$ cat src/rtl/two_level_sweep_if.sv
// rtl/two_level_sweep_if.sv - sweep control and stimulus/capture bus for two_level_sweep
//
// Signals:
//   start      run request from the controller
//   expected   golden 16-entry truth table, latched when a run is accepted
//   f_in       f output of the two_level stage being swept
//   a,b,c,d    stimulus to two_level; {a,b,c,d} is the vector index, a is the MSB
//   busy       run in progress
//   done       one-cycle end-of-run pulse
//   table_out  captured truth table, bit i = f_in while the index was i
//   pass       table_out matched the latched golden table
// Modports:
//   master  controller / environment side (drives start, expected, f_in)
//   slave   the sweep engine
interface two_level_sweep_if;
    logic        start;
    logic [15:0] expected;
    logic        f_in;
    logic        a;
    logic        b;
    logic        c;
    logic        d;
    logic        busy;
    logic        done;
    logic [15:0] table_out;
    logic        pass;

    modport master (
        output start,
        output expected,
        output f_in,
        input  a,
        input  b,
        input  c,
        input  d,
        input  busy,
        input  done,
        input  table_out,
        input  pass
    );

    modport slave (
        input  start,
        input  expected,
        input  f_in,
        output a,
        output b,
        output c,
        output d,
        output busy,
        output done,
        output table_out,
        output pass
    );
endinterface

$ cat src/rtl/two_level_sweep.sv
// rtl/two_level_sweep.sv - exhaustive 16-vector stimulus and truth-table capture for two_level
//
// Walks {a,b,c,d} through 0..15, waits SETTLE idle cycles per vector, samples
// f_in into a 16-bit table and compares it with the golden table latched at start.
//
// Parameters:
//   SETTLE  idle cycles between driving a vector and sampling f_in (0..15)
// Ports:
//   i_clk   clock, all state changes on the rising edge
//   i_rst   synchronous active-high reset, overrides a simultaneous start
//   bus     two_level_sweep_if.slave: start/expected/f_in in, a..d/busy/done/table_out/pass out
module two_level_sweep #(
    parameter int unsigned SETTLE = 1
) (
    input  logic              i_clk,
    input  logic              i_rst,
    two_level_sweep_if.slave  bus
);

    localparam logic [3:0] LP_SETTLE = 4'(SETTLE);
    localparam logic [3:0] LP_LAST   = 4'hF;

    typedef enum logic [1:0] {
        ST_IDLE   = 2'd0,
        ST_SETTLE = 2'd1,
        ST_SAMPLE = 2'd2,
        ST_DONE   = 2'd3
    } state_t;

    state_t      r_state;
    logic [3:0]  r_idx;
    logic [3:0]  r_wcnt;
    logic [15:0] r_exp;
    logic [15:0] r_table;
    logic        r_pass;
    logic        r_done;
    logic        r_busy;

    // Table as it will look after the final sample; the verdict has to be
    // computed in the same cycle that bit 15 is written.
    logic [15:0] w_final_table;
    assign w_final_table = {bus.f_in, r_table[14:0]};

    always_ff @(posedge i_clk) begin
        if (i_rst) begin
            r_state <= ST_IDLE;
            r_idx   <= 4'd0;
            r_wcnt  <= 4'd0;
            r_exp   <= 16'd0;
            r_table <= 16'd0;
            r_pass  <= 1'b0;
            r_done  <= 1'b0;
            r_busy  <= 1'b0;
        end else begin
            r_done <= 1'b0;
            case (r_state)
                ST_IDLE: begin
                    if (bus.start) begin
                        r_idx   <= 4'd0;
                        r_table <= 16'd0;
                        r_pass  <= 1'b0;
                        r_exp   <= bus.expected;
                        r_wcnt  <= LP_SETTLE;
                        r_busy  <= 1'b1;
                        r_state <= ST_SETTLE;
                    end
                end
                ST_SETTLE: begin
                    // The vector has been on a..d since the edge entering
                    // SETTLE; SAMPLE follows once the countdown expires.
                    if (r_wcnt == 4'd0) begin
                        r_state <= ST_SAMPLE;
                    end else begin
                        r_wcnt <= r_wcnt - 4'd1;
                    end
                end
                ST_SAMPLE: begin
                    r_table[r_idx] <= bus.f_in;
                    if (r_idx == LP_LAST) begin
                        r_pass  <= (w_final_table == r_exp);
                        r_done  <= 1'b1;
                        r_busy  <= 1'b0;
                        r_state <= ST_DONE;
                    end else begin
                        r_idx   <= r_idx + 4'd1;
                        r_wcnt  <= LP_SETTLE;
                        r_state <= ST_SETTLE;
                    end
                end
                ST_DONE: begin
                    // start is deliberately not looked at here; a held start
                    // is picked up in the IDLE cycle that follows.
                    r_state <= ST_IDLE;
                end
                default: begin
                    r_state <= ST_IDLE;
                end
            endcase
        end
    end

    // Stimulus comes straight from the index register so a..d are glitch-free
    // and hold 1111 after a completed run.
    assign bus.a         = r_idx[3];
    assign bus.b         = r_idx[2];
    assign bus.c         = r_idx[1];
    assign bus.d         = r_idx[0];
    assign bus.busy      = r_busy;
    assign bus.done      = r_done;
    assign bus.table_out = r_table;
    assign bus.pass      = r_pass;

endmodule

$ cat src/flat_wrapper.sv
// flat-port wrapper written by rule: the top's interface ports become plain ports
module two_level_sweep_flat 
#(
    parameter int unsigned SETTLE = 1
)
  (i_clk, i_rst, bus_start, bus_expected, bus_f_in, bus_a, bus_b, bus_c, bus_d, bus_busy, bus_done, bus_table_out, bus_pass);
  two_level_sweep_if bus_i ();
  input  logic i_clk;
  input  logic i_rst;
  input wire logic [$bits(bus_i.start)-1:0] bus_start;
  input wire logic [$bits(bus_i.expected)-1:0] bus_expected;
  input wire logic [$bits(bus_i.f_in)-1:0] bus_f_in;
  output wire logic [$bits(bus_i.a)-1:0] bus_a;
  output wire logic [$bits(bus_i.b)-1:0] bus_b;
  output wire logic [$bits(bus_i.c)-1:0] bus_c;
  output wire logic [$bits(bus_i.d)-1:0] bus_d;
  output wire logic [$bits(bus_i.busy)-1:0] bus_busy;
  output wire logic [$bits(bus_i.done)-1:0] bus_done;
  output wire logic [$bits(bus_i.table_out)-1:0] bus_table_out;
  output wire logic [$bits(bus_i.pass)-1:0] bus_pass;
  assign bus_i.start = bus_start;
  assign bus_i.expected = bus_expected;
  assign bus_i.f_in = bus_f_in;
  assign bus_a = bus_i.a;
  assign bus_b = bus_i.b;
  assign bus_c = bus_i.c;
  assign bus_d = bus_i.d;
  assign bus_busy = bus_i.busy;
  assign bus_done = bus_i.done;
  assign bus_table_out = bus_i.table_out;
  assign bus_pass = bus_i.pass;
  two_level_sweep #(.SETTLE(SETTLE)) u_core (.i_clk(i_clk), .i_rst(i_rst), .bus(bus_i));
endmodule
$ cat config.mk
export PLATFORM = asap7
export DESIGN_NAME = two_level_sweep_flat
export DESIGN_NICKNAME = d
export VERILOG_FILES = /design/src/rtl/two_level_sweep_if.sv /design/src/rtl/two_level_sweep.sv /design/src/flat_wrapper.sv
export SDC_FILE = /design/constraint.sdc
export NUM_CORES = 1
export LEC_CHECK = 0
export ABC_AREA = 0
export BUFFER_PORTS_ARGS = -buffer_cell BUFx2_ASAP7_75t_R
export CORE_MARGIN = 2
export CORE_UTILIZATION = 25
export CORNER = BC
export CTS_CLUSTER_SIZE = 12
export DETAILED_ROUTE_END_ITERATION = 8
export HOLD_SLACK_MARGIN = 3.0
export PLACE_DENSITY_LB_ADDON = 0.1
export RECOVER_POWER = 25
export SYNTH_ARGS = -nofsm -noshare
export SYNTH_HDL_FRONTEND = slang
export SYNTH_SLANG_ARGS = --single-unit
export TNS_END_PERCENT = 50
$ cat constraint.sdc
# times in ps, capacitances in fF
create_clock -name i_clk -period 430 [get_ports i_clk]
set_clock_uncertainty 15 [all_clocks]
set_input_delay 21.5 -clock i_clk [delete_from_list [all_inputs] [get_ports i_clk]]
set_output_delay 21.5 -clock i_clk [all_outputs]
set_load 5 [all_outputs]
==> results of run 1 <==
-- report_power, final --
group	internal [mW]	switching [mW]	total, mW
clock network	0.0657	0.0566	0.122
registers	0.167	0.00772	0.175
logic	0.0362	0.0306	0.0668
total	0.269	0.0949	0.364
-- logic make-up after synthesis --
family,Yosys count
buf+inv,49
flops,45
simple gates,76
compound gates,69
xor+xnor,12
-- area by class of cell --
| cell class | count | area, sq um |
|---|---|---|
| Tap cell | 84 | 2.449 |
| Sequential cell | 45 | 13.12 |
| Clock buffer | 7 | 1.064 |
| Timing Repair Buffer | 79 | 5.774 |
| Fill cell | 643 | 88.43 |
| Inverter | 33 | 1.443 |
| Clock inverter | 1 | 0.07290 |
| Multi-Input combinational cell | 157 | 17.47 |
-- registers in the layout (all words and copies together) (netlist names) --
register              cells
u_core.r_exp             16
u_core.bus.done           1
u_core.r_state            2
u_core.bus.table_out     16
u_core.r_wcnt             4
u_core.bus.pass           1
u_core.bus.busy           1
u_core.r_idx              4
-- synth_stat cells --
library cell | count | area (sq um)
AND2x2 | 9 | 0.7873
AO32x1 | 2 | 0.2333
AND3x1 | 24 | 2.100
AO221x1 | 2 | 0.2916
OA21x2 | 20 | 2.041
AO21x1 | 6 | 0.5249
INVx1 | 33 | 1.443
DFFHQNx1 | 45 | 13.12
OR3x1 | 6 | 0.5249
AO22x1 | 2 | 0.2624
XNOR2x2 | 3 | 0.4811
AOI211x1 | 17 | 2.974
NAND2x1 | 15 | 1.312
OAI21x1 | 4 | 0.4666
BUFx2 | 11 | 0.8019
OR5x1 | 3 | 0.3499
BUFx3 | 4 | 0.3499
AND2x4 | 1 | 0.1458
NOR2x1 | 6 | 0.5249
OR2x2 | 6 | 0.5249
OR4x1 | 3 | 0.3062
XOR2x2 | 9 | 1.443
AND4x1 | 3 | 0.3062
OA211x2 | 16 | 1.866
BUFx6f | 1 | 0.1458
-- worst max path at each step --
| stage | startpoint | end | slack [ps] | depth (start not counted) |
|---|---|---|---|---|
| floorplan | u_core.r_idx[0] | u_core.bus.pass | 233 | 7 |
| global placement | u_core.r_state[0] | u_core.r_exp[8] | 176 | 5 |
| detailed placement | u_core.r_state[0] | u_core.r_exp[3] | 174 | 5 |
| CTS | u_core.r_state[0] | u_core.r_exp[14] | 181 | 5 |
| global route | u_core.r_state[0] | u_core.r_exp[3] | 169 | 5 |
| finish | u_core.r_state[0] | u_core.r_exp[14] | 180 | 5 |
-- worst reg2reg max path, delay by kind of cell (launching register included) --
| kind | cells | stage delay (ps) |
|---|---|---|
| DFF | 1 | 58 |
| AOI/OAI and AO/OA | 1 | 25 |
| buffers and inverters | 2 | 67 |
| and+or+nand+nor | 2 | 85 |
-- routing by layer --
| metal | vias up | share of wire | global-route usage |
|---|---|---|---|
| M1 | 1006 | - | - |
| M2 | 1254 | 0.45 | 0.09405 |
| M3 | 87 | 0.46 | 0.07720 |
| M4 | 28 | 0.064 | 0.01790 |
| M5 | 0 | 0.031 | 0.01266 |
| M6 | 0 | 0 | 0 |
| M7 | - | 0 | 0 |
-- through the flow --
step                      power (mW)    util
after detailed placement      0.2414  0.2899
after global placement        0.2415  0.2899
after global routing          0.3758  0.3188
final                         0.3643  0.3188
after CTS                     0.3675  0.3188
after floorplan               0.2334       -
==> reports/summary.txt, run 1 <==
Nets@finish - 341
CTS Root Cell - BUFx4
Synth warn - 1
TNS Setup - 0 ps
Worst Path Buf+Inv - 2
Setup Viol. Count Final - 0
Starting DRC count in detailed routing - 22
HPWL Detailed - 597.8 um
Max IR drop VDD - 3.181 mV
Initial Util - 0.2567
Cell count after synthesis - 251
Antenna fix cells - 0
Via/cell ratio - 5.850
Hold slack - 4.398 ps
CTS resizes - 0
FF+latch count, synth - 45
DIE HEIGHT - 15.55 um
Grt ovf - 0
Commonest non-fill, non-tap cell in the layout - BUFx2
Commonest non-fill, non-tap cells in the layout - BUFx2, DFFHQNx1, INVx1
Fmax - 3.996 GHz
M3 wire length - 372 um
Flop-to-flop setup slack - 180 ps
Skew-Pair Late Insertion Delay - 45 ps
Total track usage - 0.04135
Synthesized Nets - 271
Post-DP Area - 37.63 sq um
Layout area overhead - 24.19%
RSZ-0062 raised after global routing - no
Post-route DRC - 0
Final Worst Setup Slack - 179.7 ps
Critical path class - reg -> reg
Startpoint class of the critical path - register
Xor/xnor share of the synthesized area - 0.05774
Clock sink total - 45
Num rows - 42
R2r startpoint - u_core.r_state[0]
DRT Wirelength - 811 um
Vias in the first global route - 2283
Run status - complete, no violations
Finished Layout Cells - 406
CP top delay family - simple AND/OR/NAND/NOR gates
Core Region - 129.8 sq um
H-tree depth - 2
Chip width - 15.55 um
Hold path endpoint - u_core.r_exp[5]
Max_cap viols - 0
Pwr/cell area - 8800 mW/mm^2
IO buf count - 42
Relative slew margins - 0.4001
WP data required - 458 ps
Average size of a mapped cell - 0.1328 sq um
Cell area after layout - 41.39 sq um
Hold path startpoint - bus_expected[5]
Hold-fix buffers, CTS - 36
Wire length on M4 - 52 um
Worst-Margin Slew - 192.0 ps
Die area - 241.7 sq um
Final period util - 0.5820
Hold path cells - 4
Setup Fix Bufs, Post-CTS - 0
Wire length per cell - 1.998 um
I/O pin count - 43
DR vias - 2375
Critical-path maximum fanout - 17
First-pass GRT wire length - 1.265 mm
Worst-path cell chain - INVx1 -> OR3x1 -> BUFx3 -> OR2x2 -> OA211x2
Placer Congestion - 0.5298
Adder-Cell Fraction of Synth Area - 0
Synth Cell Area - 33.33 sq um
Slew Limit Fails - 0
Seq/Total Area, Yosys - 0.3937
Detail Route Antenna Nets - 0
Fraction of layout cells with a size suffix above 1 - 0.4689
DP Worst Slack - 174.1 ps
CP peak stage delay - 60 ps
Critical path arrival - 279 ps
Hold Vio Cnt, Final - 0
CTS tree - built
CTS Buf Count - 5
R2R depth - 5
First-pass detailed-route iteration total - 2
Lkg Pwr - 24.68 nW
Largest net degree at the start of global routing - 42
Hold crit path type - in -> reg
Wire length on M2 - 361 um
Crit end category - register
Slowest CP cell - OR3x1
Crit path time final - 250.3 ps
Main combinational cell family by area after synthesis - compound AO/OA/AOI/OAI gates
Compound-Gate Fraction of Synth Area - 0.2598
CTS max path bufs - 2
Worst-path clk slew - 20 ps
Critical R2R Capture - u_core.r_exp[14]
Yosys cell types - 25
Simple-gate area share of the yosys netlist - 0.2065
Placed insts - 362
(Power assumes the default switching activity.)
==> run 2: changes to the inputs <==
ABC_AREA = 1   (was 0)
clock period = 237 ps   (was 430 ps; I/O delays follow)
==> reports/summary.txt, run 2 <==
Run status - complete, no violations
Num rows - 44 (+4.8%)
Top-count cell post-synth - NAND2x1
Crit path time final - 202.9 ps (-47.33 ps)
CTS tree - built
Post-DP Area - 41.32 sq um (+9.8%)
CTS Buf Count - 5 (unchanged)
Finished Layout Cells - 479 (+18%)
Simple-gate area share of the yosys netlist - 0.3042 (+0.09768)
Hold path startpoint - bus_start
Cell area after layout - 45.97 sq um (+11%)
Placed insts - 417 (+15%)
Via/cell ratio - 5.641 (-3.6%)
Starting DRC count in detailed routing - 55 (+150%)
Hold path cells - 6 (+2)
Hold path endpoint - u_core.r_state[0]
Critical path class - reg -> reg
Fmax - 4.928 GHz (+23%)
DP Worst Slack - 40.17 ps (-133.9 ps)
Commonest non-fill, non-tap cells in the layout - BUFx2, NAND2x1, DFFHQNx1
Final Worst Setup Slack - 34.07 ps (-145.7 ps)
Final period util - 0.8562 (+0.2743)
Lkg Pwr - 28.76 nW (+17%)
Flop-to-flop setup slack - 34 ps (-146 ps)
Worst-path clk slew - 18 ps (-2 ps)
Largest net degree at the start of global routing - 33 (-21%)
Skew-Pair Late Insertion Delay - 44 ps (about the same)
Worst-Margin Slew - 107.3 ps (-84.70 ps)
Post-route DRC - 0 (unchanged)
Hold crit path type - in -> reg
Yosys cell types - 31 (+24%)
Total track usage - 0.04038 (-0.0009710)
Hold slack - 5.313 ps (+0.9146 ps)
Largest cells by area after synthesis - DFFHQNx1, NAND2x1, OA21x2, AND3x1, INVx1
Fill count - 733 (+14%)
Hold Vio Cnt, Final - 0 (unchanged)
Fraction of layout cells with a size suffix above 1 - 0.4450 (-0.02393)
HPWL Detailed - 635.4 um (+6.3%)
Adder-Cell Fraction of Synth Area - 0 (unchanged)
Average size of a mapped cell - 0.1241 sq um (-6.6%)
R2r startpoint - u_core.r_idx[3]
Compound-Gate Fraction of Synth Area - 0.2170 (-0.04282)
CTS Root Cell - BUFx4
Cell count after synthesis - 294 (+17%)
DR vias - 2702 (+14%)
Top cells by instance count after synthesis - NAND2x1, DFFHQNx1, INVx1
RSZ-0062 raised after global routing - no
Startpoint class of the critical path - register
Synth warn - 1 (unchanged)
Pwr/cell area - 14460 mW/mm^2 (+64%)
DRT Wirelength - 860 um (+6.0%)
Relative slew margins - 0.6648 (+0.2647)
Layout area overhead - 26.02%
Final Core Density - 0.3228 (+0.003944)
Pwr Total - 0.6648 mW (+82%)
Die area - 258.5 sq um (+7.0%)
Synth Flop Type - DFFHQNx1
FF+latch count, synth - 45 (unchanged)
H-tree depth - 2 (unchanged)
Main combinational cell family by area after synthesis - simple AND/OR/NAND/NOR gates
Seq/Total Area, Yosys - 0.3597 (-0.03399)
FF+latch area - 13.12 sq um (unchanged)
Synth area leader - DFFHQNx1
I/O pin count - 43 (unchanged)
Antenna fix cells - 0 (unchanged)
Wire length per cell - 1.795 um (-10%)
CTS resizes - 0 (unchanged)
Synthesized Nets - 314 (+16%)
Critical R2R Capture - u_core.bus.table_out[15]
First-pass detailed-route iteration total - 2 (unchanged)
Initial Util - 0.2561 (-0.0005979)
CTS max path bufs - 2 (unchanged)
Vias in the first global route - 2513 (+10%)
Setup Viol. Count Final - 0 (unchanged)
R2R depth - 8 (+3)
Detail Route Antenna Nets - 0 (unchanged)
Slew Limit Fails - 0 (unchanged)
Xor/xnor share of the synthesized area - 0.02638 (-0.03136)
Post-synth top area share - 0.3597 (-0.03399)
Crit end category - register
Commonest non-fill, non-tap cell in the layout - BUFx2
Synth Cell Area - 36.48 sq um (+9.4%)
Asr flop ratio synth - 0 (unchanged)
Critical-path maximum fanout - 6 (-11)
Grt ovf - 0 (unchanged)
Chip width - 16.08 um (+3.4%)
Placer Congestion - 0.5220 (-1.5%)
Critical path arrival - 225 ps (-54 ps)
Nets@finish - 411 (+21%)
WP data required - 259 ps (-199 ps)
TNS Setup - 0 ps (unchanged)
Max IR drop VDD - 2.693 mV (-15%)
First-pass GRT wire length - 1.321 mm (+4.4%)
IO buf count - 42 (unchanged)
Max_cap viols - 0 (unchanged)
DIE HEIGHT - 16.08 um (+3.4%)
Core Region - 142.4 sq um (+9.7%)
Clock sink total - 45 (unchanged)
Area of the multi-input gates - 19.92 sq um (+14%)
-- run 2: how the worst max path moves through the flow --
| stage | slack [ps] | end | cells past startpoint | startpoint |
|---|---|---|---|---|
| 2_1_floorplan | 54 | u_core.bus.table_out[15] | 7 | u_core.r_idx[0] |
| 3_3_place_gp | 40 | u_core.r_idx[2] | 7 | u_core.r_idx[3] |
| 3_5_place_dp | 40 | u_core.r_idx[2] | 7 | u_core.r_idx[3] |
| 4_1_cts | 38 | u_core.bus.table_out[15] | 8 | u_core.r_idx[3] |
| 5_1_grt | 25 | u_core.bus.table_out[15] | 8 | u_core.r_idx[0] |
| 6_report | 34 | u_core.bus.table_out[15] | 8 | u_core.r_idx[3] |
-- run 2: what timing repair did --
action                                  4_1_cts  5_1_grt
endpoints found under the setup margin        0        0
hold endpoints to repair                     34        0
hold buffers                                 55        0
setup buffers                                 0        0
-- run 2: power by group --
| part | internal [mW] | total [mW] | leakage [nW] | switching (mW) |
|---|---|---|---|---|
| sequential | 0.310 | 0.326 | 7.34 | 0.0160 |
| clock | 0.0664 | 0.160 | 0.511 | 0.0933 |
| combinational | 0.0871 | 0.179 | 20.9 | 0.0919 |
| total | 0.464 | 0.665 | 28.8 | 0.201 |
-- run 2: layout make-up --
class	instances	share of cell area
Tap cell	88	0.05582
Timing Repair Buffer	104	0.1671
Multi-Input combinational cell	193	0.4332
Clock buffer	7	0.01522
Inverter	42	0.04313
Sequential cell	45	0.2854
-- run 2: worst max-delay path, cell delays in order (launching register included) --
cell and delay, ps:
DFFHQNx1 54, NOR2x1 27, NAND2x2 16, INVx1 11, NAND2x1 21, NAND2x2 14, NOR2x1 9, AO22x2 15
BUFx2 13
-- run 2: kinds of logic (layout without fill, tap and decap cells) --
family          Yosys count  after routing
simple gates            115            115
compound gates           72             72
xor+xnor                  6              6
buf+inv                  56            153
flops                    45             45
-- run 2: routing by layer --
| metal | GRT usage | vias up | wire length [um] |
|---|---|---|---|
| M1 | - | 1142 | - |
| M2 | 0.09078 | 1440 | 391 |
| M3 | 0.07493 | 89 | 388 |
| M4 | 0.01863 | 31 | 49 |
| M5 | 0.01241 | 0 | 30 |
| M6 | 0 | 0 | 0 |
| M7 | 0 | - | 0 |
==> run 3: changes to the inputs <==
HOLD_SLACK_MARGIN = 8.0   (was 3.0)
SLEW_MARGIN = 20   (was default)
==> reports/summary.txt, run 3 (same netlist as run 2, synthesis figures left out) <==
Run status - complete, no violations
H-tree depth - 2 (unchanged)
M3 wire length - 391 um (+0.77%)
DP Worst Slack - 40.17 ps (unchanged)
Initial Util - 0.2561 (unchanged)
Worst-path cell chain - INVx6 -> NAND2x2 -> INVx1 -> NAND2x1 -> NAND2x2 -> NOR2x1 -> AO22x2 -> BUFx2
Worst-Margin Slew - 108.4 ps (+1.100 ps)
Wire length on M4 - 48 um (-2.0%)
Crit path time final - 203.5 ps (+0.5581 ps)
Internal - 0.4671 mW (+0.78%)
Clock power frac - 0.239 (about the same)
Vias in the first global route - 2560 (+1.9%)
Starting DRC count in detailed routing - 61 (+11%)
Die area - 258.5 sq um (unchanged)
Critical path class - reg -> reg
Chip width - 16.08 um (unchanged)
Skew-Pair Late Insertion Delay - 44 ps (about the same)
Fill count - 734 (+0.14%)
Pwr/cell area - 14270 mW/mm^2 (-1.3%)
Placed insts - 417 (unchanged)
Via/cell ratio - 5.506 (-2.4%)
Clock sink total - 45 (unchanged)
Detail Route Antenna Nets - 0 (unchanged)
Commonest non-fill, non-tap cell in the layout - BUFx2
IO buf count - 42 (unchanged)
HPWL Detailed - 635.4 um (unchanged)
I/O pin count - 43 (unchanged)
Critical R2R Capture - u_core.bus.table_out[15]
Fmax - 4.914 GHz (-0.27%)
Final Core Density - 0.3294 (+0.006654)
First-pass GRT wire length - 1.339 mm (+1.4%)
FF+latch area - 13.12 sq um (unchanged)
DR vias - 2709 (+0.26%)
WP data required - 259 ps (about the same)
Flop-to-flop setup slack - 34 ps (about the same)
Layout area overhead - 28.62%
Nets@finish - 424 (+3.2%)
CTS max path bufs - 2 (unchanged)
Final period util - 0.8586 (+0.002355)
Total track usage - 0.04088 (+0.0004988)
R2r startpoint - u_core.r_idx[0]
CP most frequent cell - NAND2x2
Slew Limit Fails - 0 (unchanged)
Critical-path maximum fanout - 5 (-1)
DIE HEIGHT - 16.08 um (unchanged)
CTS Root Cell - BUFx4
CTS tree - built
Finished Layout Cells - 492 (+2.7%)
Sequential fraction of design power - 0.487 (-0.003)
Cell area after layout - 46.92 sq um (+2.1%)
Post-route DRC - 0 (unchanged)
Slowest CP cell - DFFHQNx1
Final Worst Setup Slack - 33.51 ps (-0.5581 ps)
Hold path endpoint - u_core.bus.table_out[15]
Core Region - 142.4 sq um (unchanged)
Pwr Total - 0.6696 mW (+0.74%)
CTS resizes - 0 (unchanged)
Sw frac - 0.3024 (about the same)
Worst-path clk slew - 19 ps (about the same)
CP startpoint - u_core.r_idx[0]
Fraction of layout cells with a size suffix above 1 - 0.4629 (+0.01786)
Relative slew margins - 0.6614 (-0.003438)
Psw - 0.2025 mW (+0.64%)
Wire length on M2 - 395 um (+1.0%)
CP peak stage delay - 60 ps (+5 ps)
Wire length per cell - 1.762 um (-1.8%)
Hold path startpoint - bus_f_in
Commonest non-fill, non-tap cells in the layout - BUFx2, NAND2x1, DFFHQNx1
Hold slack - 11.24 ps (+5.926 ps)
Startpoint class of the critical path - register
Post-DP Area - 41.32 sq um (unchanged)
Hold Vio Cnt, Final - 0 (unchanged)
Setup Viol. Count Final - 0 (unchanged)
TNS Setup - 0 ps (unchanged)
First-pass detailed-route iteration total - 4 (+2)
Num rows - 44 (unchanged)
Max_cap viols - 0 (unchanged)
Area of the multi-input gates - 19.92 sq um (unchanged)
Grt ovf - 0 (unchanged)
Crit end category - register
Logic pwr share - 0.275 (+0.006)
Hold crit path type - in -> reg
Max IR drop VDD - 2.659 mV (-1.2%)
Antenna fix cells - 0 (unchanged)
Hold path cells - 5 (-1)
Placer Congestion - 0.5220 (unchanged)
DRT Wirelength - 867 um (+0.81%)
Lkg Pwr - 29.35 nW (+2.1%)
RSZ-0062 raised after global routing - no
R2R depth - 8 (unchanged)
Critical path arrival - 225 ps (about the same)
CTS Buf Count - 5 (unchanged)
Largest net degree at the start of global routing - 33 (unchanged)
-- run 3: changes by cell type in the layout (fill, tap and decap cells not counted) --
cell and change:
BUFx2 +13
-- run 3: how the worst max path moves through the flow --
stage                                          end  slack, ps  cells after the start
after floorplan           u_core.bus.table_out[15]         54                      7
after global placement             u_core.r_idx[2]         40                      7
after detailed placement           u_core.r_idx[2]         40                      7
after CTS                 u_core.bus.table_out[15]         38                      8
after global routing      u_core.bus.table_out[15]         25                      8
final                     u_core.bus.table_out[15]         34                      8
-- run 3: what timing repair did --
item                                   in CTS  in global routing
endpoints found under the hold margin      43                  0
hold buffers                               68                  0
setup buffers                               0                  0
-- run 3: final cells by class --
type                            count  share of cell area
Multi-Input combinational cell    193              0.4245
Sequential cell                    45              0.2797
Timing Repair Buffer              117              0.1840
Tap cell                           88             0.05469
Clock buffer                        7             0.01492
Inverter                           42             0.04226
-- run 3: per-layer routing --
| metal | track usage | share of wire | up-vias |
|---|---|---|---|
| M7 | 0 | 0 | - |
| M6 | 0 | 0 | 0 |
| M5 | 0.01225 | 0.036 | 0 |
| M4 | 0.01878 | 0.055 | 31 |
| M3 | 0.07608 | 0.45 | 82 |
| M2 | 0.09198 | 0.46 | 1428 |
| M1 | - | - | 1168 |
-- run 3: power groups by stage --
stage | Combinational (mW) | Clock, mW | Sequential (mW)
2_1_floorplan | 0.141 | 0 | 0.334
3_5_place_dp | 0.157 | 0 | 0.337
5_1_grt | 0.194 | 0.175 | 0.327
4_1_cts | 0.186 | 0.165 | 0.326
6_report | 0.184 | 0.160 | 0.326
3_3_place_gp | 0.157 | 0 | 0.337
-- run 3: worst max-delay path, delay by kind of cell, from the launching register on --
| family | cells | cell delay, ps |
|---|---|---|
| simple gates | 4 | 64 |
| flops | 1 | 60 |
| buf+inv | 3 | 40 |
| compound gates | 1 | 15 |
